The PDK used here is ASAP7 with modified .lib files: the timing, capacitance and power values were changed, while the .lef, .gds and wire RC files are unchanged. All results below are for the modified .lib, and differ from what the original PDK gives.

**src/rtl/mem_arbiter_pkg.sv**
```systemverilog
`default_nettype none
// +----------------------------------------------------------------------------+
// | mem_arbiter_pkg                                                            |
// | Shared state, owner and counter-width definitions for the bus arbiter.     |
// | Revision: 1.0                                                              |
// +----------------------------------------------------------------------------+
package mem_arbiter_pkg;

  localparam int STARVE_W = 4;

  typedef enum logic [1:0] {
    ST_IDLE  = 2'd0,
    ST_ISSUE = 2'd1,
    ST_WAIT  = 2'd2
  } state_t;

  typedef enum logic {
    OWN_IF = 1'b0,
    OWN_D  = 1'b1
  } owner_t;

endpackage
`default_nettype wire

```
**src/rtl/mem_arbiter_arb_pick.sv**
```systemverilog
`default_nettype none
// +----------------------------------------------------------------------------+
// | arb_pick                                                                   |
// | Winner select between fetch and data plus the fetch starvation counter.    |
// | Revision: 1.0                                                              |
// +----------------------------------------------------------------------------+
module arb_pick
  import mem_arbiter_pkg::*;
#(
  parameter int STARVE_MAX = 4
)
(
  input  logic clk,
  input  logic rst,
  input  logic i_idle,
  input  logic i_pipe_flush,
  input  logic i_if_req,
  input  logic i_d_req,
  output logic o_if_gnt,
  output logic o_d_gnt
);

  localparam logic [STARVE_W-1:0] c_starve_max = STARVE_W'(STARVE_MAX);

  logic [STARVE_W-1:0] r_starve_cnt;
  logic                w_if_win;
  logic                w_d_win;

  // Data normally wins; fetch wins once it has lost STARVE_MAX contests in a row.
  always_comb begin
    w_if_win = i_if_req && !i_pipe_flush && (!i_d_req || (r_starve_cnt == c_starve_max));
    w_d_win  = i_d_req && !w_if_win;
  end

  always_ff @(posedge clk) begin
    if (rst) begin
      r_starve_cnt <= '0;
    end else if (i_idle) begin
      if (w_if_win) begin
        r_starve_cnt <= '0;
      end else if (w_d_win && i_if_req && (r_starve_cnt != c_starve_max)) begin
        r_starve_cnt <= r_starve_cnt + STARVE_W'(1);
      end
    end
  end

  assign o_if_gnt = i_idle && w_if_win;
  assign o_d_gnt  = i_idle && w_d_win;

endmodule
`default_nettype wire

```
**src/rtl/mem_arbiter.sv**
```systemverilog
`default_nettype none
// +----------------------------------------------------------------------------+
// | mem_arbiter                                                                |
// | Single-outstanding arbiter sharing one memory bus between fetch and data.  |
// | Revision: 1.0                                                              |
// +----------------------------------------------------------------------------+
module mem_arbiter
  import mem_arbiter_pkg::*;
#(
  parameter int ADDR_W     = 32,
  parameter int DATA_W     = 32,
  parameter int STARVE_MAX = 4
)
(
  input  logic                clk,
  input  logic                rst,
  input  logic                pipe_flush,
  input  logic                if_req,
  input  logic [ADDR_W-1:0]   if_addr,
  output logic                if_gnt,
  output logic                if_rvalid,
  output logic [DATA_W-1:0]   if_rdata,
  input  logic                d_req,
  input  logic                d_we,
  input  logic [ADDR_W-1:0]   d_addr,
  input  logic [DATA_W/8-1:0] d_wstrb,
  input  logic [DATA_W-1:0]   d_wdata,
  output logic                d_gnt,
  output logic                d_rvalid,
  output logic [DATA_W-1:0]   d_rdata,
  output logic                mem_req,
  output logic                mem_we,
  output logic [ADDR_W-1:0]   mem_addr,
  output logic [DATA_W/8-1:0] mem_wstrb,
  output logic [DATA_W-1:0]   mem_wdata,
  input  logic                mem_gnt,
  input  logic                mem_rvalid,
  input  logic [DATA_W-1:0]   mem_rdata,
  output logic                busy
);

  state_t              r_state;
  state_t              w_state_nxt;
  owner_t              r_owner;
  logic                r_drop;
  logic                r_mem_req;
  logic                r_mem_we;
  logic [ADDR_W-1:0]   r_mem_addr;
  logic [DATA_W/8-1:0] r_mem_wstrb;
  logic [DATA_W-1:0]   r_mem_wdata;
  logic                r_if_rvalid;
  logic [DATA_W-1:0]   r_if_rdata;
  logic                r_d_rvalid;
  logic [DATA_W-1:0]   r_d_rdata;
  logic                w_idle;
  logic                w_if_gnt;
  logic                w_d_gnt;
  logic                w_complete;
  logic                w_flush_hit;

  assign w_idle      = (r_state == ST_IDLE);
  assign w_flush_hit = pipe_flush && (r_owner == OWN_IF) && !w_idle;

  arb_pick #(
    .STARVE_MAX (STARVE_MAX)
  ) u_arb_pick (
    .clk          (clk),
    .rst          (rst),
    .i_idle       (w_idle),
    .i_pipe_flush (pipe_flush),
    .i_if_req     (if_req),
    .i_d_req      (d_req),
    .o_if_gnt     (w_if_gnt),
    .o_d_gnt      (w_d_gnt)
  );

  always_ff @(posedge clk) begin
    if (rst) begin
      r_state <= ST_IDLE;
    end else begin
      r_state <= w_state_nxt;
    end
  end

  // Response accepted with the memory grant skips WAIT entirely.
  always_comb begin
    w_state_nxt = r_state;
    w_complete  = 1'b0;
    case (r_state)
      ST_IDLE: begin
        if (w_if_gnt || w_d_gnt) begin
          w_state_nxt = ST_ISSUE;
        end
      end
      ST_ISSUE: begin
        if (mem_gnt) begin
          w_complete  = mem_rvalid;
          w_state_nxt = mem_rvalid ? ST_IDLE : ST_WAIT;
        end
      end
      ST_WAIT: begin
        if (mem_rvalid) begin
          w_complete  = 1'b1;
          w_state_nxt = ST_IDLE;
        end
      end
      default: begin
        w_state_nxt = ST_IDLE;
      end
    endcase
  end

  always_ff @(posedge clk) begin
    if (rst) begin
      r_owner     <= OWN_IF;
      r_drop      <= 1'b0;
      r_mem_req   <= 1'b0;
      r_mem_we    <= 1'b0;
      r_mem_addr  <= '0;
      r_mem_wstrb <= '0;
      r_mem_wdata <= '0;
      r_if_rvalid <= 1'b0;
      r_if_rdata  <= '0;
      r_d_rvalid  <= 1'b0;
      r_d_rdata   <= '0;
    end else begin
      r_if_rvalid <= 1'b0;
      r_d_rvalid  <= 1'b0;

      if (w_if_gnt) begin
        r_owner     <= OWN_IF;
        r_mem_req   <= 1'b1;
        r_mem_we    <= 1'b0;
        r_mem_addr  <= if_addr;
        r_mem_wstrb <= '0;
        r_mem_wdata <= '0;
      end else if (w_d_gnt) begin
        r_owner     <= OWN_D;
        r_mem_req   <= 1'b1;
        r_mem_we    <= d_we;
        r_mem_addr  <= d_addr;
        r_mem_wstrb <= d_wstrb;
        r_mem_wdata <= d_wdata;
      end else if ((r_state == ST_ISSUE) && mem_gnt) begin
        r_mem_req   <= 1'b0;
      end

      // A flush in the completion cycle itself must still hide the fetch response.
      if (w_complete) begin
        r_drop <= 1'b0;
        if (r_owner == OWN_IF) begin
          r_if_rdata  <= mem_rdata;
          r_if_rvalid <= !(r_drop || w_flush_hit);
        end else begin
          r_d_rdata   <= mem_rdata;
          r_d_rvalid  <= 1'b1;
        end
      end else if (w_flush_hit) begin
        r_drop <= 1'b1;
      end
    end
  end

  assign if_gnt    = w_if_gnt;
  assign d_gnt     = w_d_gnt;
  assign if_rvalid = r_if_rvalid;
  assign if_rdata  = r_if_rdata;
  assign d_rvalid  = r_d_rvalid;
  assign d_rdata   = r_d_rdata;
  assign mem_req   = r_mem_req;
  assign mem_we    = r_mem_we;
  assign mem_addr  = r_mem_addr;
  assign mem_wstrb = r_mem_wstrb;
  assign mem_wdata = r_mem_wdata;
  assign busy      = !w_idle;

endmodule
`default_nettype wire
```
**config.mk**
```make
export PLATFORM = asap7
export DESIGN_NAME = mem_arbiter
export DESIGN_NICKNAME = d
export VERILOG_FILES = /design/src/rtl/mem_arbiter_pkg.sv /design/src/rtl/mem_arbiter_arb_pick.sv /design/src/rtl/mem_arbiter.sv
export SDC_FILE = /design/constraint.sdc
export NUM_CORES = 1
export LEC_CHECK = 0
export ABC_AREA = 0
export ABC_CLOCK_PERIOD_IN_PS = 1000
export BUFFER_PORTS_ARGS = -buffer_cell BUFx4_ASAP7_75t_R
export CAP_MARGIN = 20
export CELL_PAD_IN_SITES_DETAIL_PLACEMENT = 1
export CELL_PAD_IN_SITES_GLOBAL_PLACEMENT = 2
export CORE_ASPECT_RATIO = 1.25
export CORE_MARGIN = 1
export CORE_UTILIZATION = 34
export CORNER = WC
export DETAILED_ROUTE_END_ITERATION = 10
export PLACE_DENSITY_LB_ADDON = 0.1
export RECOVER_POWER = 50
export SETUP_SLACK_MARGIN = 5.0
export SLEW_MARGIN = 25
export SYNTH_ARGS = -nofsm -noshare
export SYNTH_HDL_FRONTEND = slang
export SYNTH_SLANG_ARGS = --single-unit
export WC_NLDM_LIB_FILES = /design/modified/asap7sc7p5t_AO_RVT_SS_nldm_211120.lib /design/modified/asap7sc7p5t_INVBUF_RVT_SS_nldm_220122.lib /design/modified/asap7sc7p5t_OA_RVT_SS_nldm_211120.lib /design/modified/asap7sc7p5t_SIMPLE_RVT_SS_nldm_211120.lib /design/modified/asap7sc7p5t_SEQ_RVT_SS_nldm_220123.lib
```
**constraint.sdc**
```tcl
# times in ps, capacitances in fF
create_clock -name clk -period 1000 [get_ports clk]
set_clock_uncertainty 20 [all_clocks]
set_input_delay 50 -clock clk [delete_from_list [all_inputs] [get_ports clk]]
set_output_delay 50 -clock clk [all_outputs]
set_load 1 [all_outputs]
```
**asap7_excerpts/config.mk**
```make
# Excerpt of asap7/config.mk
# The design's config.mk overrides what is set with ?=.
export DONT_USE_CELLS          = *x1p*_ASAP7* *xp*_ASAP7*
export DONT_USE_CELLS          += SDF* ICG*
export IO_PLACER_H             ?= M4
export IO_PLACER_V             ?= M5
export PLACE_DENSITY ?= 0.60
export MIN_ROUTING_LAYER       ?= M2
export MIN_CLK_ROUTING_LAYER   ?= M4
export MAX_ROUTING_LAYER       ?= M7
```
**asap7_excerpts/tech.lef**
```lef
# Excerpt of asap7/lef/asap7_tech_1x_201209.lef
LAYER M1
  TYPE ROUTING ;
  DIRECTION VERTICAL ;
  PITCH 0.036 ;
  WIDTH 0.018 ;
END M1
LAYER M2
  TYPE ROUTING ;
  DIRECTION HORIZONTAL ;
  WIDTH 0.018 ;
  PITCH 0.045 0.036 ;
END M2
LAYER M3
  TYPE ROUTING ;
  DIRECTION VERTICAL ;
  PITCH 0.036 ;
  WIDTH 0.018 ;
END M3
LAYER M4
  TYPE ROUTING ;
  DIRECTION HORIZONTAL ;
  PITCH 0.048 ;
  WIDTH 0.024 ;
END M4
LAYER M5
  TYPE ROUTING ;
  DIRECTION VERTICAL ;
  PITCH 0.048 ;
  WIDTH 0.024 ;
END M5
LAYER M6
  TYPE ROUTING ;
  DIRECTION HORIZONTAL ;
  PITCH 0.064 ;
  WIDTH 0.032 ;
END M6
LAYER M7
  TYPE ROUTING ;
  DIRECTION VERTICAL ;
  PITCH 0.064 ;
  WIDTH 0.032 ;
  TYPE ROUTING ;
  DIRECTION VERTICAL ;
END M7
# Excerpt of asap7/lef/asap7sc7p5t_28_R_1x_220121a.lef
SITE asap7sc7p5t
  CLASS CORE ;
  SIZE 0.054 BY 0.270 ;
END asap7sc7p5t
```
**asap7_excerpts/setRC.tcl**
```tcl
# Excerpt of asap7/setRC.tcl
# Resistance in kohm and capacitance in fF, per um of wire. Final timing uses extracted values instead.
set_layer_rc -layer M2 -resistance 4.62311E-02 -capacitance 1.84542E-01
set_layer_rc -layer M3 -resistance 3.63251E-02 -capacitance 1.53955E-01
set_layer_rc -layer M4 -resistance 2.03083E-02 -capacitance 1.89434E-01
set_layer_rc -layer M5 -resistance 1.93005E-02 -capacitance 1.71593E-01
set_layer_rc -layer M6 -resistance 1.18619E-02 -capacitance 1.76146E-01
set_layer_rc -layer M7 -resistance 1.25311E-02 -capacitance 1.47030E-01
set_wire_rc -signal -resistance 3.23151E-02 -capacitance 1.73323E-01
set_wire_rc -clock -resistance 5.13971E-02 -capacitance 1.44549E-01
```
**asap7_excerpts/modified/cells.lib**
```liberty
/* modified .lib: these are not the original PDK's values */
/* Excerpt of the modified library that the flow read. It holds, for a selection of cell families,
   the type with the most total area after synthesis of run 1. It also covers part of the worst
   setup path after synthesis of run 1. Delay tables are given for some arcs of that path, cut to
   the rows and columns near its slews and loads. Of an arc's conditions, only those that set its
   delay on the path are kept. Further tables are examples, with their first few index points only.
   Units and nominal conditions, the same in each file, are given once. Other cells, attributes and
   tables are omitted. */
/* /design/modified/asap7sc7p5t_AO_RVT_SS_nldm_211120.lib (modified) */
library (asap7sc7p5t_AO_RVT_SS_nldm_211120) {
  delay_model : table_lookup;
  capacitive_load_unit (1,ff);
  leakage_power_unit : "1pW";
  time_unit : "1ps";
  voltage_unit : "1V";
  nom_voltage : 0.63;
  lu_table_template (delay_template_7x7_x1) {
    variable_1 : input_net_transition;
    variable_2 : total_output_net_capacitance;
  }
  cell (AO211x2_ASAP7_75t_R) {
    area : 0.23328;
    pin (Y) {
      direction : output;
      function : "(A1 * A2) + (B) + (C)";
      timing () {
        related_pin : "A1";
        timing_sense : positive_unate;
        timing_type : combinational;
        cell_fall (delay_template_7x7_x1) {
          index_1 ("20, 40, 80");
          index_2 ("1.44, 2.88");
          values ( \
            "54.0179, 61.239", \
            "58.8278, 66.1528", \
            "65.5822, 73.1124" \
          );
        }
      }
    }
    pin (A1) {
      direction : input;
      capacitance : 0.615787;
    }
    pin (A2) {
      direction : input;
      capacitance : 0.579604;
    }
    pin (B) {
      direction : input;
      capacitance : 0.560641;
    }
    pin (C) {
      direction : input;
      capacitance : 0.589642;
    }
  }
  cell (AO21x1_ASAP7_75t_R) {
    area : 0.08748;
    leakage_power () {
      value : 1084.99;
    }
    pin (Y) {
      direction : output;
      function : "(A1 * A2) + (B)";
    }
    pin (A1) {
      direction : input;
      capacitance : 0.375589;
    }
    pin (A2) {
      direction : input;
      capacitance : 0.385624;
    }
    pin (B) {
      direction : input;
      capacitance : 0.386273;
    }
  }
}
/* /design/modified/asap7sc7p5t_INVBUF_RVT_SS_nldm_220122.lib (modified) */
library (asap7sc7p5t_INVBUF_RVT_SS_nldm_211120) {
  lu_table_template (delay_template_7x7_x1) {
    variable_1 : input_net_transition;
    variable_2 : total_output_net_capacitance;
  }
  power_lut_template (power_template_7x7_x1) {
    variable_1 : input_transition_time;
    variable_2 : total_output_net_capacitance;
  }
  cell (BUFx12f_ASAP7_75t_R) {
    area : 0.26244;
    pin (Y) {
      direction : output;
      function : "A";
      timing () {
        related_pin : "A";
        timing_sense : positive_unate;
        timing_type : combinational;
        cell_fall (delay_template_7x7_x1) {
          index_1 ("10, 20, 40, 80");
          index_2 ("5.76, 11.52, 23.04");
          values ( \
            "31.3633, 35.6319, 42.8486", \
            "35.7429, 40.0243, 47.1628", \
            "44.1634, 48.5431, 55.7269", \
            "56.4169, 61.0316, 68.5641" \
          );
        }
      }
    }
    pin (A) {
      direction : input;
      capacitance : 1.54481;
    }
  }
  cell (BUFx3_ASAP7_75t_R) {
    area : 0.08748;
    leakage_power () {
      value : 2998.58;
    }
    pin (Y) {
      direction : output;
      function : "A";
      internal_power () {
        related_pin : "A";
        rise_power (power_template_7x7_x1) {
          index_1 ("5, 10, 20");
          index_2 ("1.44, 2.88");
          values ( \
            "0.161825, 0.168175", \
            "0.159772, 0.165673", \
            "0.155742, 0.160618" \
          );
        }
      }
    }
    pin (A) {
      direction : input;
      capacitance : 0.417272;
    }
  }
  cell (INVx1_ASAP7_75t_R) {
    area : 0.04374;
    leakage_power () {
      value : 799.089;
    }
    pin (Y) {
      direction : output;
      function : "!A";
    }
    pin (A) {
      direction : input;
      capacitance : 0.44565;
    }
  }
  cell (INVx2_ASAP7_75t_R) {
    area : 0.05832;
    pin (Y) {
      direction : output;
      function : "!A";
      timing () {
        related_pin : "A";
        timing_sense : negative_unate;
        timing_type : combinational;
        cell_fall (delay_template_7x7_x1) {
          index_1 ("20, 40, 80");
          index_2 ("1.44, 2.88");
          values ( \
            "14.1893, 18.8114", \
            "19.1378, 25.5725", \
            "25.8346, 34.9786" \
          );
        }
      }
    }
    pin (A) {
      direction : input;
      capacitance : 0.854207;
    }
  }
}
/* /design/modified/asap7sc7p5t_OA_RVT_SS_nldm_211120.lib (modified) */
library (asap7sc7p5t_OA_RVT_SS_nldm_211120) {
  lu_table_template (delay_template_7x7_x1) {
    variable_1 : input_net_transition;
    variable_2 : total_output_net_capacitance;
  }
  power_lut_template (power_template_7x7_x1) {
    variable_1 : input_transition_time;
    variable_2 : total_output_net_capacitance;
  }
  cell (OA211x2_ASAP7_75t_R) {
    area : 0.11664;
    leakage_power () {
      value : 2536.53;
    }
    pin (Y) {
      direction : output;
      function : "(A1 * B * C) + (A2 * B * C)";
      timing () {
        related_pin : "B";
        timing_sense : positive_unate;
        timing_type : combinational;
        when : "(A1 * !A2 * C)";
        cell_rise (delay_template_7x7_x1) {
          index_1 ("20, 40");
          index_2 ("1.44, 2.88, 5.76");
          values ( \
            "38.1823, 43.9814, 53.7086", \
            "42.7956, 48.5767, 58.2954" \
          );
        }
      }
      internal_power () {
        related_pin : "C";
        when : "(!A1 * A2 * B)";
        rise_power (power_template_7x7_x1) {
          index_1 ("5, 10, 20");
          index_2 ("1.44, 2.88");
          values ( \
            "0.0966167, 0.0991486", \
            "0.0961624, 0.0987017", \
            "0.0953624, 0.0981034" \
          );
        }
      }
    }
    pin (A1) {
      direction : input;
      capacitance : 0.425367;
    }
    pin (A2) {
      direction : input;
      capacitance : 0.452519;
    }
    pin (B) {
      direction : input;
      capacitance : 0.343045;
    }
    pin (C) {
      direction : input;
      capacitance : 0.352647;
    }
  }
}
/* /design/modified/asap7sc7p5t_SIMPLE_RVT_SS_nldm_211120.lib (modified) */
library (asap7sc7p5t_SIMPLE_RVT_SS_nldm_211120) {
  lu_table_template (delay_template_7x7_x1) {
    variable_1 : input_net_transition;
    variable_2 : total_output_net_capacitance;
  }
  cell (AND2x2_ASAP7_75t_R) {
    area : 0.08748;
    leakage_power () {
      value : 1264.74;
    }
    pin (Y) {
      direction : output;
      function : "(A * B)";
      timing () {
        related_pin : "A";
        timing_sense : positive_unate;
        timing_type : combinational;
        cell_rise (delay_template_7x7_x1) {
          index_1 ("5, 10, 20");
          index_2 ("1.44, 2.88");
          values ( \
            "22.6653, 27.2099", \
            "23.8074, 28.3498", \
            "25.9057, 30.4339" \
          );
        }
      }
    }
    pin (A) {
      direction : input;
      capacitance : 0.393796;
    }
    pin (B) {
      direction : input;
      capacitance : 0.431541;
    }
  }
  cell (NAND2x1_ASAP7_75t_R) {
    area : 0.08748;
    leakage_power () {
      value : 1132.09;
    }
    pin (Y) {
      direction : output;
      function : "(!A) + (!B)";
      timing () {
        related_pin : "B";
        timing_sense : negative_unate;
        timing_type : combinational;
        cell_rise (delay_template_7x7_x1) {
          index_1 ("5, 10, 20");
          index_2 ("0.72, 1.44");
          values ( \
            "15.5917, 21.7608", \
            "17.591, 23.8308", \
            "22.1105, 28.1228" \
          );
        }
      }
    }
    pin (A) {
      direction : input;
      capacitance : 0.841658;
    }
    pin (B) {
      direction : input;
      capacitance : 0.841244;
    }
  }
  cell (NOR2x1_ASAP7_75t_R) {
    area : 0.08748;
    leakage_power () {
      value : 1041.45;
    }
    pin (Y) {
      direction : output;
      function : "(!A * !B)";
      timing () {
        related_pin : "A";
        timing_sense : negative_unate;
        timing_type : combinational;
        cell_rise (delay_template_7x7_x1) {
          index_1 ("5, 10, 20");
          index_2 ("0.72, 1.44");
          values ( \
            "11.4347, 15.2477", \
            "12.773, 16.6143", \
            "15.0898, 18.9599" \
          );
        }
      }
    }
    pin (A) {
      direction : input;
      capacitance : 0.940205;
    }
    pin (B) {
      direction : input;
      capacitance : 0.955654;
    }
  }
  cell (OR2x2_ASAP7_75t_R) {
    area : 0.08748;
    leakage_power () {
      value : 2306.08;
    }
    pin (Y) {
      direction : output;
      function : "(A) + (B)";
    }
    pin (A) {
      direction : input;
      capacitance : 0.307472;
    }
    pin (B) {
      direction : input;
      capacitance : 0.316434;
    }
  }
  cell (OR3x1_ASAP7_75t_R) {
    area : 0.08748;
    pin (Y) {
      direction : output;
      function : "(A) + (B) + (C)";
      timing () {
        related_pin : "A";
        timing_sense : positive_unate;
        timing_type : combinational;
        cell_fall (delay_template_7x7_x1) {
          index_1 ("20, 40, 80");
          index_2 ("0.72, 1.44");
          values ( \
            "47.5494, 53.6269", \
            "53.6474, 59.6872", \
            "64.006, 70.555" \
          );
        }
      }
    }
    pin (A) {
      direction : input;
      capacitance : 0.356966;
    }
    pin (B) {
      direction : input;
      capacitance : 0.332087;
    }
    pin (C) {
      direction : input;
      capacitance : 0.332426;
    }
  }
}
/* /design/modified/asap7sc7p5t_SEQ_RVT_SS_nldm_220123.lib (modified) */
library (asap7sc7p5t_SEQ_RVT_SS_nldm_220123) {
  lu_table_template (delay_template_7x7) {
    variable_1 : input_net_transition;
    variable_2 : total_output_net_capacitance;
  }
  power_lut_template (passive_power_template_7x1) {
    variable_1 : input_transition_time;
  }
  cell (DFFHQNx1_ASAP7_75t_R) {
    area : 0.2916;
    leakage_power () {
      value : 3777.89;
    }
    pin (QN) {
      direction : output;
      function : "IQN";
      timing () {
        related_pin : "CLK";
        timing_sense : non_unate;
        timing_type : rising_edge;
        cell_rise (delay_template_7x7) {
          index_1 ("5, 10, 20");
          index_2 ("1.44, 2.88, 5.76");
          values ( \
            "78.8307, 91.7182, 113.463", \
            "80.6866, 93.5801, 115.321", \
            "84.4722, 97.3609, 119.11" \
          );
        }
      }
    }
    pin (CLK) {
      direction : input;
      capacitance : 0.35731;
      internal_power () {
        when : "(!D * !QN)";
        fall_power (passive_power_template_7x1) {
          index_1 ("5, 10");
          values ( \
            "0.437763, 0.435723" \
          );
        }
      }
    }
    pin (D) {
      direction : input;
      capacitance : 0.419781;
    }
    ff (IQN,IQNN) {
      clocked_on : "CLK";
      next_state : "!D";
    }
  }
}
```
The following results are with the modified .lib, not the original.
# --- Word-level counts from Yosys, hierarchy flattened ---
# Index checks and enable logic that the tools add are counted.
word_totals:
  in_bits: 140
  reg_bits: 144
  output_inout_bits: 139
classes:
  reduce_logical: 30
  n_addsub: 1
  n_bitwise: 2
  n_eq_ne: 7
  n_mux: 16
op_table:
  columns: ["op", "n"]
  rows:
  - ["$mux 32", 2]
  - ["$logic_and 1x1->1", 10]
  - ["$mux 2", 4]
  - ["$mux 4", 2]
  - ["$mux 1", 6]
  - ["$ne 2x2->1 const B", 3]
  - ["$pmux 2 s3", 1]
  - ["$reduce_and 2->1", 3]
  - ["$reduce_or 2->1", 3]
  - ["$logic_not 1->1", 5]
  - ["$add 4x1->4 const B", 1]
  - ["$eq 4x3->1 const B", 1]
  - ["$ne 4x3->1 const B", 1]
  - ["$reduce_bool 2->1", 2]
  - ["$logic_or 1x1->1", 3]
  - ["$reduce_and 3->1", 1]
  - ["$reduce_bool 3->1", 1]
  - ["$reduce_or 3->1", 1]
  - ["$eq 2x1->1 const B", 1]
  - ["$eq 2x2->1 const B", 1]
  - ["$logic_not 2->1", 1]
  - ["$not 1->1", 2]
  - ["$pmux 1 s2", 1]

# --- Depth between registers and ports, before layout ---
# Gate-level depths: netlist of run 1.
depth:
  depth_word: 9
  mapped_depth: 9
  depth_no_buf: 6

# --- Cells and area by module ---
# From an unflattened synthesis of run 1, not the netlist that was laid out.
unflattened:
  cells_unflattened: 878
  hier_area_um2: 105.413
modules_own_cells:
  columns: ["mod", "seq_area_each_um2", "cells_per_inst", "area_each_um2", "instances"]
  rows:
  - ["mem_arbiter", 40.824, 838, 101.083, 1]
  - ["arb_pick", 1.166, 40, 4.330, 1]

# --- Worst setup path after synthesis of run 1 ---
# OpenSTA, ideal clock, no wires.
synth_timing:
  path_type: "reg2reg"
  start: "register r_state[1]"
  end: "register r_if_rdata[10], in the netlist if_rdata[10]"
  slack_ps: 536.2
  setup_ps: 28.6
  t_required_ps: 951.4
  path_stages_with_launch: 10
  arrival_time_ps: 415.2
  path_cell_list: "DFFHQNx1 -> INVx2 -> OR3x1 -> BUFx3 -> AO211x2 -> BUFx6f -> BUFx12f -> NAND2x1 -> OA211x2 -> BUFx3"
synth_via:
  elab_chain_len: 3
synth_lines:
  columns: ["element", "line_no", "rtl"]
  rows:
  - ["from (decl)", "mem_arbiter.sv:42", "state_t r_state;"]
  - ["from (signal assigned)", "mem_arbiter.sv:81", "r_state <= w_state_nxt;"]
  - ["$eq 2x2->1 / $eq 2x1->1 (equally long branches)", "mem_arbiter.sv:89", "case (r_state)"]
  - ["$pmux 1 s2 (*)", "mem_arbiter.sv:89", null]
  - ["$reduce_and 2->1 (no line) (*)", null, null]
  - ["to (signal assigned)", "mem_arbiter.sv:152", "r_if_rdata <= mem_rdata;"]
  - ["to (decl)", "mem_arbiter.sv:52", "logic [DATA_W-1:0] r_if_rdata;"]
# Mark *: on every way between the ends. The rest lies on a longest branch, timed or not.
# A chain may end at the register's enable or synchronous reset.

# --- Worst setup path in the final report of run 1 ---
layout_timing:
  start: "register u_arb_pick.r_starve_cnt[1]"
  end: "output if_gnt"
layout_via:
  elab_chain_len: 4
layout_lines:
  columns: ["element", "line_no", "rtl"]
  rows:
  - ["from (decl)", "mem_arbiter_arb_pick.sv:25", "logic [STARVE_W-1:0] r_starve_cnt;"]
  - ["from (signal assigned)", "mem_arbiter_arb_pick.sv:42", "r_starve_cnt <= r_starve_cnt + STARVE_W'(1);"]
  - ["$eq 4x3->1", "mem_arbiter_arb_pick.sv:31", "w_if_win = i_if_req && !i_pipe_flush && (!i_d_req || (r_starve_cnt == c_starve_max));"]
  - ["$logic_or 1x1->1", "mem_arbiter_arb_pick.sv:31", null]
  - ["$logic_and 1x1->1", "mem_arbiter_arb_pick.sv:31", null]
  - ["$logic_and 1x1->1", "mem_arbiter_arb_pick.sv:47", "assign o_if_gnt = i_idle && w_if_win;"]
  - ["to (decl)", "mem_arbiter.sv:20", "output logic if_gnt,"]
# Every way passes these cells.

# --- Use of the excerpt's cells after synthesis of run 1 ---
synth_cell_usage:
  columns: ["cell", "n", "total_area_um2"]
  rows:
  - ["DFFHQNx1", 144, 41.990]
  - ["OA211x2", 134, 15.630]
  - ["BUFx3", 99, 8.661]
  - ["INVx1", 152, 6.648]
  - ["NAND2x1", 69, 6.036]
  - ["OR2x2", 69, 6.036]
  - ["NOR2x1", 36, 3.149]
  - ["AO21x1", 35, 3.062]
  - ["BUFx12f", 9, 2.362]
  - ["OR3x1", 7, 0.612]
  - ["AO211x2", 2, 0.467]
  - ["AND2x2", 5, 0.437]
  - ["INVx2", 2, 0.117]
  - ["types not in the excerpt (13)", 101, 11.445]
  - ["total", 864, 106.653]

# --- Slew, load and delay along the worst setup path after synthesis of run 1 ---
# OpenSTA, ideal clock, no wires.
synth_launch:
  path_type: "reg2reg"
  launch_clk_at_ps: 0.0
synth_arcs:
  columns: ["cell", "pins", "edges", "in_slew_ps", "load_fF", "cell_delay_ps", "out_arrival_ps"]
  rows:
  - ["DFFHQNx1", "CLK to QN", "rise to rise", 0.0, 2.70, 88.2, 88.2]
  - ["INVx2", "A to Y", "rise to fall", 58.0, 1.17, 20.7, 108.9]
  - ["OR3x1", "A to Y", "fall to fall", 21.5, 0.42, 45.4, 154.4]
  - ["BUFx3", "A to Y", "fall to fall", 18.3, 3.15, 41.1, 195.5]
  - ["AO211x2", "A1 to Y", "fall to fall", 22.4, 0.79, 51.3, 246.8]
  - ["BUFx6f", "A to Y", "fall to fall", 19.2, 10.26, 44.7, 291.5]
  - ["BUFx12f", "A to Y", "fall to fall", 30.0, 8.41, 41.9, 333.4]
  - ["NAND2x1", "B to Y", "fall to rise", 19.1, 0.34, 18.5, 351.9]
  - ["OA211x2", "B to Y", "rise to rise", 28.5, 0.42, 36.0, 388.0]
  - ["BUFx3", "A to Y", "rise to rise", 13.8, 0.42, 27.3, 415.2]
synth_capture:
  arrival_time_ps: 415.2
  t_required_ps: 951.4
  slack_ps: 536.2

The following results are with the modified .lib, not the original.
==> results of run 1 <==
## stage by stage
stage,hold WS [ps],area [µm²]
6_report,9.827,138.9
5_1_grt,0.1643,138.9
4_1_cts,3.532,138.2
3_5_place_dp,72.43,120.2
3_3_place_gp,74.56,120.2
2_1_floorplan,26.17,106.7
## final cells by class
cell class	count	area, µm²	area share [%]
multi-input cells	377	37.88	27.28
well taps	146	4.257	3.066
flip-flops and latches	144	41.99	30.24
clock inverters	10	0.9331	0.6720
inverters	154	6.794	4.893
clock buffers	22	4.155	2.992
repair buffers	467	42.85	30.86
## layer usage
metal / wire [µm] / share of wire, % / track usage (%)
M2: 979 / 38 / 15.98
M4: 227 / 8.9 / 4.005
M7: 0 / 0 / 0
M5: 169 / 6.6 / 3.676
M3: 1184 / 46 / 15.44
M6: 0 / 0 / 0
## power breakdown
group	internal (mW)	total, mW	switching (mW)
sequential	0.145	0.150	0.00471
combinational	0.0382	0.0669	0.0270
clock	0.0522	0.0994	0.0471
## synth_stat cells (all sizes together) (3+ instances only)
master and number:
OA21 5, OR2 69, AND3 4, DFFHQN 144, NAND2 69, OA211 134, INV 154, OR3 7
BUF 189, NOR2 36, AO21 35, AND4 3, AND2 5
## critical path: stages, from the launching register on
cell and delay [ps]:
DFFHQNx1 107, INVx1 35, OA31x2 40, OR3x1 51
BUFx6f 50, INVx2 107, BUFx4 100
## sequential cells by signal, indices dropped and copies added, names as in the netlist
signal                   count
u_arb_pick.r_starve_cnt      4
mem_we                       1
r_owner                      1
mem_wdata                   32
if_rvalid                    1
if_rdata                    32
mem_req                      1
r_state                      2
d_rdata                     32
r_drop                       1
d_rvalid                     1
mem_wstrb                    4
mem_addr                    32
## worst max path at each step
stage                                     startpoint      endpoint  slack [ps]  depth (start not counted)
after global routing      u_arb_pick.r_starve_cnt[0]        if_gnt         248                          6
after global placement    u_arb_pick.r_starve_cnt[0]         d_gnt         430                          6
after detailed placement  u_arb_pick.r_starve_cnt[0]         d_gnt         429                          6
after floorplan                           r_state[1]  if_rdata[10]         536                          9
after CTS                 u_arb_pick.r_starve_cnt[0]         d_gnt         275                          6
final                     u_arb_pick.r_starve_cnt[1]        if_gnt         296                          6
## kinds of logic (layout without fill, tap and decap cells)
group                  count (synthesis)  count (layout)  synth area share [%]
AO/OA/AOI/OAI                        182             182                 19.44
buffers and inverters                343             653                 25.11
flip-flops                           144             144                 39.37
AND/OR/NAND/NOR                      195             195                 16.08
==> qor.yml, run 1 <==
critical_path_arrival_ps: 634
yosysTopAreaCell: "DFFHQNx1"
min_path_cells: 6
dp_slack_ps: 429.2
stdcell_count: 1320
fin_ws_ps: 295.7
cts_root_buffer: "BUFx4"
final_cell_mix: "279 x BUFx4, 183 x BUFx2, 151 x INVx1"
synth.top_cell.area_share_pct: 39.37
yosysSeqAreaShare_pct: 39.37
rsz0062_at_grt: "no"
dp.cells: 1105
hold_buffers: 178
hold_violations: 0
cts_buffers: 17
critPathMaxFanout: 35
crit_path_start_kind: "flop"
dieArea_um2: 389.0
initial_utilization_pct: 34.32
fillCellCount: 2114
drc: 0
r2r_slack_ps: 461
tightest_slew_ps: 221.6
io_buffers: 278
n_antenna_cell: 0
grt_pass1_vias: 7941
reg2reg_from: "u_arb_pick.r_starve_cnt[1]"
finalNetCount: 1301
rr_endpoint: "mem_addr[12]"
end_kind: "output pin"
cts_resized: 0
syn_area_um2: 106.7
num_vias: 7720
hp-class: "input pin to flop"
postRouteAntennaNets: 0
clock_latency_ps: 139
yosys-top-cells-area: "DFFHQNx1 39%, OA211x2 15%, BUFx3 8.1%, INVx1 6.2%, NAND2x1 5.7%"
cts_sinks: 144
die_w_um: 17.84
ios: 279
drive_gt1_share_pct: 61.24
fin_crit_sh_pct: 70.43
firstDrtPassIters: 4
wire_per_inst_um: 1.941
syn_to_final_growth_pct: 30.20
die_h_um: 21.80
hp-start: "mem_rvalid"
async_flop_share_pct: 0
synthFlopType: "DFFHQNx1"
irDropWorstVdd_mv: 0.8540
powerDensity_nw_per_um2: 2279
synth_cell_types: 26
grt_max_degree: 67
setup_viol: 0
synth.avg_cell_area_um2: 0.1234
cts.path.max_buffers: 2
viasPerCell: 5.848
path_class: "flop to output pin"
dp_hpwl_um: 1728
syn_inst: 864
drt-total-wl_um: 2562
core_area_um2: 310.8
syn-num-nets: 1004
ff2ff_path_depth: 7
drt_iter0_drc: 152
grtUsageTotal_pct: 7.943
clkSlewWorstSetupHoldPaths_ps: 26
hold_end: "r_drop"
fmaxAchievable_mhz: 1420
fin_setup_tns_ps: 0
finish.utilization_pct: 44.68
final_common_cell: "BUFx4"
place.gp.congestion: 0.5377
num_rows: 73
cts_setup_buffers: 0
yosysWarnings: 1
power_leakage_nw: 2305
drv_slew: 0
cts_max_level: 4
synth-seq-cells: 144
critPathRequiredTime_ps: 930
status: "finished clean"
maxCapViolations: 0
slew_headroom_pct: 30.75
cts_tree: "done"
period_minus_slack_ps: 704.3
grt-ovfl-total: 0
totalPowerFinal_mw: 0.3165
grt_pass1_wl_um: 3964
Note: power is estimated with default switching activity, not from simulation.
==> run 2, diff against run 1 <==
--- a/config.mk
+++ b/config.mk
@@ -6,14 +6,14 @@
 export NUM_CORES = 1
 export LEC_CHECK = 0
 export ABC_AREA = 0
-export ABC_CLOCK_PERIOD_IN_PS = 1000
+export ABC_CLOCK_PERIOD_IN_PS = 585
 export BUFFER_PORTS_ARGS = -buffer_cell BUFx4_ASAP7_75t_R
 export CAP_MARGIN = 20
 export CELL_PAD_IN_SITES_DETAIL_PLACEMENT = 1
 export CELL_PAD_IN_SITES_GLOBAL_PLACEMENT = 2
 export CORE_ASPECT_RATIO = 1.25
 export CORE_MARGIN = 1
-export CORE_UTILIZATION = 34
+export CORE_UTILIZATION = 29
 export CORNER = WC
 export DETAILED_ROUTE_END_ITERATION = 10
 export PLACE_DENSITY_LB_ADDON = 0.1
==> constraint.sdc (replaced) <==
# times in ps, capacitances in fF
create_clock -name clk -period 585 [get_ports clk]
set_clock_uncertainty 20 [all_clocks]
set_input_delay 29.25 -clock clk [delete_from_list [all_inputs] [get_ports clk]]
set_output_delay 29.25 -clock clk [all_outputs]
set_load 1 [all_outputs]
The following results are with the modified .lib, not the original.
==> qor.yml, run 2 (synthesized netlist as in run 1, its figures left out) <==
maxCapViolations: 0  # unchanged
place.gp.congestion: 0.5345  # was 0.5377
grt-ovfl-total: 0  # unchanged
crit_path_start_kind: "flop"  # unchanged
clkSlewWorstSetupHoldPaths_ps: 21  # was 26 ps
period_minus_slack_ps: 548.3
dieArea_um2: 448.9  # was 389.0 µm²
finish.utilization_pct: 39.37  # was 44.68%
tightest_slew_ps: 200.6  # was 221.6 ps
critical_path_arrival_ps: 499  # was 634 ps
grt_max_degree: 67  # unchanged
fin_setup_tns_ps: 0  # unchanged
cts_max_level: 4  # unchanged
grt_pass1_vias: 8082  # was 7941
rsz0062_at_grt: "no"  # unchanged
final_cell_mix: "278 x BUFx4, 221 x BUFx2, 151 x INVx1"  # was 279 x BUFx4, 183 x BUFx2, 151 x INVx1
cts_tree: "done"  # unchanged
die_w_um: 19.15  # was 17.84 µm
final_common_cell: "BUFx4"  # unchanged
hold_violations: 0  # unchanged
clock_latency_ps: 125  # was 139 ps
fillCellCount: 2323  # was 2114
io_buffers: 278  # unchanged
slew_headroom_pct: 37.30  # was 30.75%
cts_setup_buffers: 0  # unchanged
critPathMaxFanout: 39  # was 35
postRouteAntennaNets: 0  # unchanged
die_h_um: 23.44  # was 21.80 µm
critPathRequiredTime_ps: 536  # was 930 ps
drc: 0  # unchanged
drive_gt1_share_pct: 62.40  # was 61.24%
wire_per_inst_um: 1.982  # was 1.941 µm
fin_crit_sh_pct: 93.72
cts_root_buffer: "BUFx8"  # was BUFx4
cts.path.max_buffers: 2  # unchanged
worstPathCellList: "AND2x2 > AND5x1 > OR3x1 > INVx5 > BUFx4"  # was INVx1 > OA31x2 > OR3x1 > BUFx6f > INVx2 > BUFx4
syn_to_final_growth_pct: 34.78  # was 30.20%
ios: 279  # unchanged
drt_iter0_drc: 142  # was 152
core_area_um2: 365.1  # was 310.8 µm²
n_antenna_cell: 0  # unchanged
hold_ws_ps: 6.946  # was 9.827 ps
firstDrtPassIters: 2  # was 4
drt-total-wl_um: 2711  # was 2562 µm
critPathMaxStageDelay_ps: 106  # was 107 ps
num_rows: 79  # was 73
end_kind: "output pin"  # unchanged
status: "finished clean"  # unchanged
path_class: "flop to output pin"  # unchanged
slowest_stage: "DFFHQNx1"  # unchanged
hp-class: "input pin to flop"  # unchanged
powerDensity_nw_per_um2: 4128  # was 2279 nW/µm²
initial_utilization_pct: 29.21  # was 34.32%
num_vias: 7813  # was 7720
grtUsageTotal_pct: 7.391  # was 7.943%
cts_buffers: 17  # unchanged
grt_pass1_wl_um: 4157  # was 3964 µm
cts_sinks: 144  # unchanged
fin_area_um2: 143.7  # was 138.9 µm²
irDropWorstVdd_mv: 1.768  # was 0.8540 mV
setup_viol: 0  # unchanged
dp_hpwl_um: 1860  # was 1728 µm
fmaxAchievable_mhz: 1824
drv_slew: 0  # unchanged
viasPerCell: 5.711  # was 5.848
power_leakage_nw: 2392  # was 2305 nW
finalNetCount: 1339  # was 1301
dpl-instance-area_um2: 120.8  # was 120.2 µm²
## run 2: cell count changes in the layout (fill, tap and decap cells not counted), sizes merged
cell	previous run	this run
BUF	489	529
INV	164	160
## run 2: worst paths after layout
check | start | end | slack, ps | depth (start not counted)
hold reg to reg | r_owner | if_rvalid | 71 | 1
setup / recovery | u_arb_pick.r_starve_cnt[0] | d_gnt | 37 | 5
setup reg to reg | r_state[1] | if_rdata[4] | 83 | 6
hold / removal | mem_rvalid | r_drop | 7 | 6
## run 2: routing by layer
metal	GRT usage, %	wire length, µm	vias up
M1	-	-	3274
M2	14.75	1058	4014
M3	13.88	1187	388
M4	4.468	289	137
M5	3.478	175	0
M6	0	0	0
M7	0	0	-
## run 2: final cells by class
type / instances / area (µm²) / area share [%]
well taps: 158 / 4.607 / 3.205
clock inverters: 6 / 0.5832 / 0.4057
repair buffers: 505 / 45.50 / 31.66
multi-input cells: 377 / 37.88 / 26.35
inverters: 154 / 6.853 / 4.767
clock buffers: 24 / 6.328 / 4.402
flip-flops and latches: 144 / 41.99 / 29.21
## run 2: power by group
part | leakage [nW] | internal (mW) | switching, mW
registers | 460 | 0.249 | 0.00804
logic | 1780 | 0.0663 | 0.0470
clock network | 155 | 0.135 | 0.0863
## run 2: metrics by stage
| stage | std cells | power [mW] | worst slack [ps] |
|---|---|---|---|
| after floorplan | 864 | 0.3428 | 121.2 |
| after global placement | 1119 | 0.3646 | 88.54 |
| after detailed placement | 1119 | 0.3644 | 90.19 |
| after CTS | 1349 | 0.6009 | 13.03 |
| after global routing | 1368 | 0.6177 | 8.276 |
| final | 1368 | 0.5934 | 36.74 |
## run 2: what timing repair did
| action | CTS | global route |
|---|---|---|
| hold buffers | 200 | 19 |
| setup endpoints to repair | 1 | 2 |
| hold endpoints to repair | 142 | 19 |
| resized for setup | 2 | 2 |
| pin swaps | 0 | 0 |
## run 2: critical path, delay by kind of cell (launching register included)
family,cells,cell delay [ps]
and+or+nand+nor,3,132
DFF,1,106
buffers and inverters,2,132
==> run 3, diff against run 2 <==
--- a/config.mk
+++ b/config.mk
@@ -10,10 +10,10 @@
 export BUFFER_PORTS_ARGS = -buffer_cell BUFx4_ASAP7_75t_R
 export CAP_MARGIN = 20
 export CELL_PAD_IN_SITES_DETAIL_PLACEMENT = 1
-export CELL_PAD_IN_SITES_GLOBAL_PLACEMENT = 2
+export CELL_PAD_IN_SITES_GLOBAL_PLACEMENT = 1
 export CORE_ASPECT_RATIO = 1.25
 export CORE_MARGIN = 1
-export CORE_UTILIZATION = 29
+export CORE_UTILIZATION = 35
 export CORNER = WC
 export DETAILED_ROUTE_END_ITERATION = 10
 export PLACE_DENSITY_LB_ADDON = 0.1
@@ -22,5 +22,7 @@
 export SLEW_MARGIN = 25
 export SYNTH_ARGS = -nofsm -noshare
 export SYNTH_HDL_FRONTEND = slang
+export SYNTH_HIERARCHICAL = 1
+export SYNTH_MINIMUM_KEEP_SIZE = 0
 export SYNTH_SLANG_ARGS = --single-unit
 export WC_NLDM_LIB_FILES = /design/modified/asap7sc7p5t_AO_RVT_SS_nldm_211120.lib /design/modified/asap7sc7p5t_INVBUF_RVT_SS_nldm_220122.lib /design/modified/asap7sc7p5t_OA_RVT_SS_nldm_211120.lib /design/modified/asap7sc7p5t_SIMPLE_RVT_SS_nldm_211120.lib /design/modified/asap7sc7p5t_SEQ_RVT_SS_nldm_220123.lib
The following results are with the modified .lib, not the original.
==> qor.yml, run 3 <==
yosysTopAreaCell: "DFFHQNx1"  # unchanged
io_buffers: 278  # unchanged
slowest_stage: "DFFHQNx1"  # unchanged
critPathMaxFanout: 32  # was 39
dp_hpwl_um: 1911  # was 1860 µm
totalPowerFinal_mw: 0.5612  # was 0.5934 mW
synth-seq-cells: 144  # unchanged
syn_to_final_growth_pct: 47.54  # was 34.78%
syn_area_um2: 105.4  # was 106.7 µm²
critPathMaxStageDelay_ps: 101  # was 106 ps
yosys-top-cells-count: "220 x INVx1, 144 x DFFHQNx1, 120 x BUFx2"  # was 152 x INVx1, 144 x DFFHQNx1, 134 x OA211x2
num_rows: 71  # was 79
maxCapViolations: 0  # unchanged
drv_slew: 0  # unchanged
cp_num_buf_inv: 2  # unchanged
grt_use_m4_pct: 3.850  # was 4.468%
grt_util_m3_pct: 19.94  # was 13.88%
fin_crit_sh_pct: 97.46  # was 93.72%
use_m2_pct: 19.14  # was 14.75%
drt_iter0_drc: 118  # was 142
rsz0062_at_grt: "yes"  # was no
yosys.area_share.simple_pct: 19.14  # was 16.08%
dp.cells: 1178  # was 1119
synth.avg_cell_area_um2: 0.1201  # was 0.1234 µm²
cts.path.max_buffers: 2  # unchanged
synth_cell_types: 26  # unchanged
firstDrtPassIters: 6  # was 2
synthAdderAreaFrac_pct: 0  # unchanged
yosysSeqAreaShare_pct: 39.83  # was 39.37%
wire_per_inst_um: 2.017  # was 1.982 µm
status: "finished clean"  # unchanged
end_kind: "flop"  # was output pin
synth_compound_area_share_pct: 21.48  # was 19.44%
hold_violations: 0  # unchanged
cts_max_level: 4  # unchanged
finish.utilization_pct: 52.53  # was 39.37%
grt_busiest_layer: "M3"  # was M2
grt_pass1_wl_um: 4587  # was 4157 µm
dpl-instance-area_um2: 129.8  # was 120.8 µm²
fin_area_um2: 155.5  # was 143.7 µm²
crit_family: "simple AND/OR/NAND/NOR gates"  # was buffers and inverters
setup_viol: 0  # unchanged
synth.top_cell.area_share_pct: 39.83  # was 39.37%
n_antenna_cell: 0  # unchanged
crit_path_start_kind: "flop"  # unchanged
seqCellArea_um2: 42.01  # was 41.99 µm²
multiInputGateArea_um2: 42.85  # was 37.88 µm²
grtUsageTotal_pct: 9.491  # was 7.391%
syn_inst: 878  # was 864
core_area_um2: 296.1  # was 365.1 µm²
synth_most_common_cell: "INVx1"  # unchanged
irDropWorstVdd_mv: 1.510  # was 1.768 mV
die_h_um: 21.40  # was 23.44 µm
num_vias: 8999  # was 7813
die_w_um: 17.52  # was 19.15 µm
dieArea_um2: 375.0  # was 448.9 µm²
initial_utilization_pct: 35.61  # was 29.21%
viasPerCell: 6.048  # was 5.711
clkSlewWorstSetupHoldPaths_ps: 27  # was 21 ps
syn-num-nets: 1018  # was 1004
yosys-top-cells-area: "DFFHQNx1 40%, AOI221x1 12%, INVx1 9.1%, BUFx2 8.3%, OA211x2 7.7%"  # was DFFHQNx1 39%, OA211x2 15%, BUFx3 8.1%, INVx1 6.2%, NAND2x1 5.7%
clock_latency_ps: 138  # was 125 ps
cts_setup_buffers: 0  # unchanged
fillCellCount: 2149  # was 2323
synth_comb_area_leader: "compound AO/OA/AOI/OAI gates"  # was buffers and inverters
grt-ovfl-total: 0  # unchanged
drc: 0  # unchanged
grt_max_degree: 57  # was 67
tightest_slew_ps: 163.5  # was 200.6 ps
final_common_cell: "BUFx2"  # was BUFx4
final_cell_mix: "281 x BUFx2, 279 x BUFx4, 220 x INVx1"  # was 278 x BUFx4, 221 x BUFx2, 151 x INVx1
critical_path_arrival_ps: 682  # was 499 ps
drt-total-wl_um: 3001  # was 2711 µm
finalNetCount: 1474  # was 1339
fmaxAchievable_mhz: 1754  # was 1824 MHz
postRouteAntennaNets: 0  # unchanged
synthFlopType: "DFFHQNx1"  # unchanged
cts_tree: "done"  # unchanged
worstPathCellList: "NAND2x1 > OA31x2 > OR3x1 > AND3x1 > BUFx10 > NOR2x1 > OR3x1 > OA211x2 > BUFx2"  # was AND2x2 > AND5x1 > OR3x1 > INVx5 > BUFx4
hp-class: "input pin to flop"  # unchanged
cts_root_buffer: "BUFx4"  # was BUFx8
hold_ws_ps: 7.241  # was 6.946 ps
stdcell_count: 1488  # was 1368
cts_buffers: 17  # unchanged
place.gp.congestion: 0.5582  # was 0.5345
slew_headroom_pct: 48.91  # was 37.30%
synthXorXnorAreaFrac_pct: 0  # unchanged
grt_pass1_vias: 9104  # was 8082
crit_top_cell: "OR3x1"
powerDensity_nw_per_um2: 3608  # was 4128 nW/µm²
yosysWarnings: 33  # was 1
power_leakage_nw: 2301  # was 2392 nW
path_class: "flop to flop"  # was flop to output pin
ios: 279  # unchanged
drive_gt1_share_pct: 53.57  # was 62.40%
period_minus_slack_ps: 570.1  # was 548.3 ps
critPathRequiredTime_ps: 697  # was 536 ps
async_flop_share_pct: 0  # unchanged
cts_sinks: 144  # unchanged
## run 3: cell type report
class                   instances  area share, %
clock buffers                  25          3.084
clock inverters                 6         0.3187
inverters                     221          6.234
multi-input cells             374          27.55
flip-flops and latches        144          27.01
well taps                     142          2.662
repair buffers                576          33.14
## run 3: worst paths after layout
kind / startpoint / end / slack (ps) / depth (start not counted)
worst max-delay path: u_arb_pick/r_starve_cnt[0] / mem_addr[6] / 15 / 9
worst min-delay path: rst / if_rdata[2] / 7 / 3
worst max register to register: u_arb_pick/r_starve_cnt[0] / mem_addr[6] / 15 / 9
worst min register to register: d_rdata[2] / d_rdata[2] / 78 / 1
## run 3: power by group
group          internal, mW  total, mW  switching, mW
sequential            0.247      0.255        0.00742
combinational        0.0703      0.131         0.0589
clock                0.0987      0.175         0.0766
## run 3: cells by family (layout without fill, tap and decap cells)
group / count (synthesis) / count (layout)
buf+inv: 360 / 828
simple gates: 229 / 229
compound gates: 145 / 145
flops: 144 / 144
## run 3: routing by layer
layer  wire, µm  vias to the layer above
M3         1523                      417
M4          255                      151
M5          132                        0
M2         1090                     4768
M7            0                        -
M6            0                        0
M1            -                     3663
## run 3: worst register-to-register path, stage delays in order, from the launching register on
cell and delay [ps]:
DFFHQNx1 101, NAND2x1 44, OA31x2 45, OR3x1 47
AND3x1 65, BUFx10 81, NOR2x1 25, OR3x1 50
OA211x2 50, BUFx2 36
## run 3: per-stage QoR
step / worst slack [ps] / setup TNS (ps)
after floorplan: 19.73 / 0
after global placement: 51.35 / 0
after detailed placement: 41.44 / 0
after CTS: 12.87 / 0
after global routing: -4.773 / -19.48
final: 14.87 / 0
## run 3: what timing repair did
action,4_1_cts,5_1_grt
endpoints found under the hold margin,144,30
setup endpoints to repair,0,16
resized for setup,0,1
hold buffers,244,35
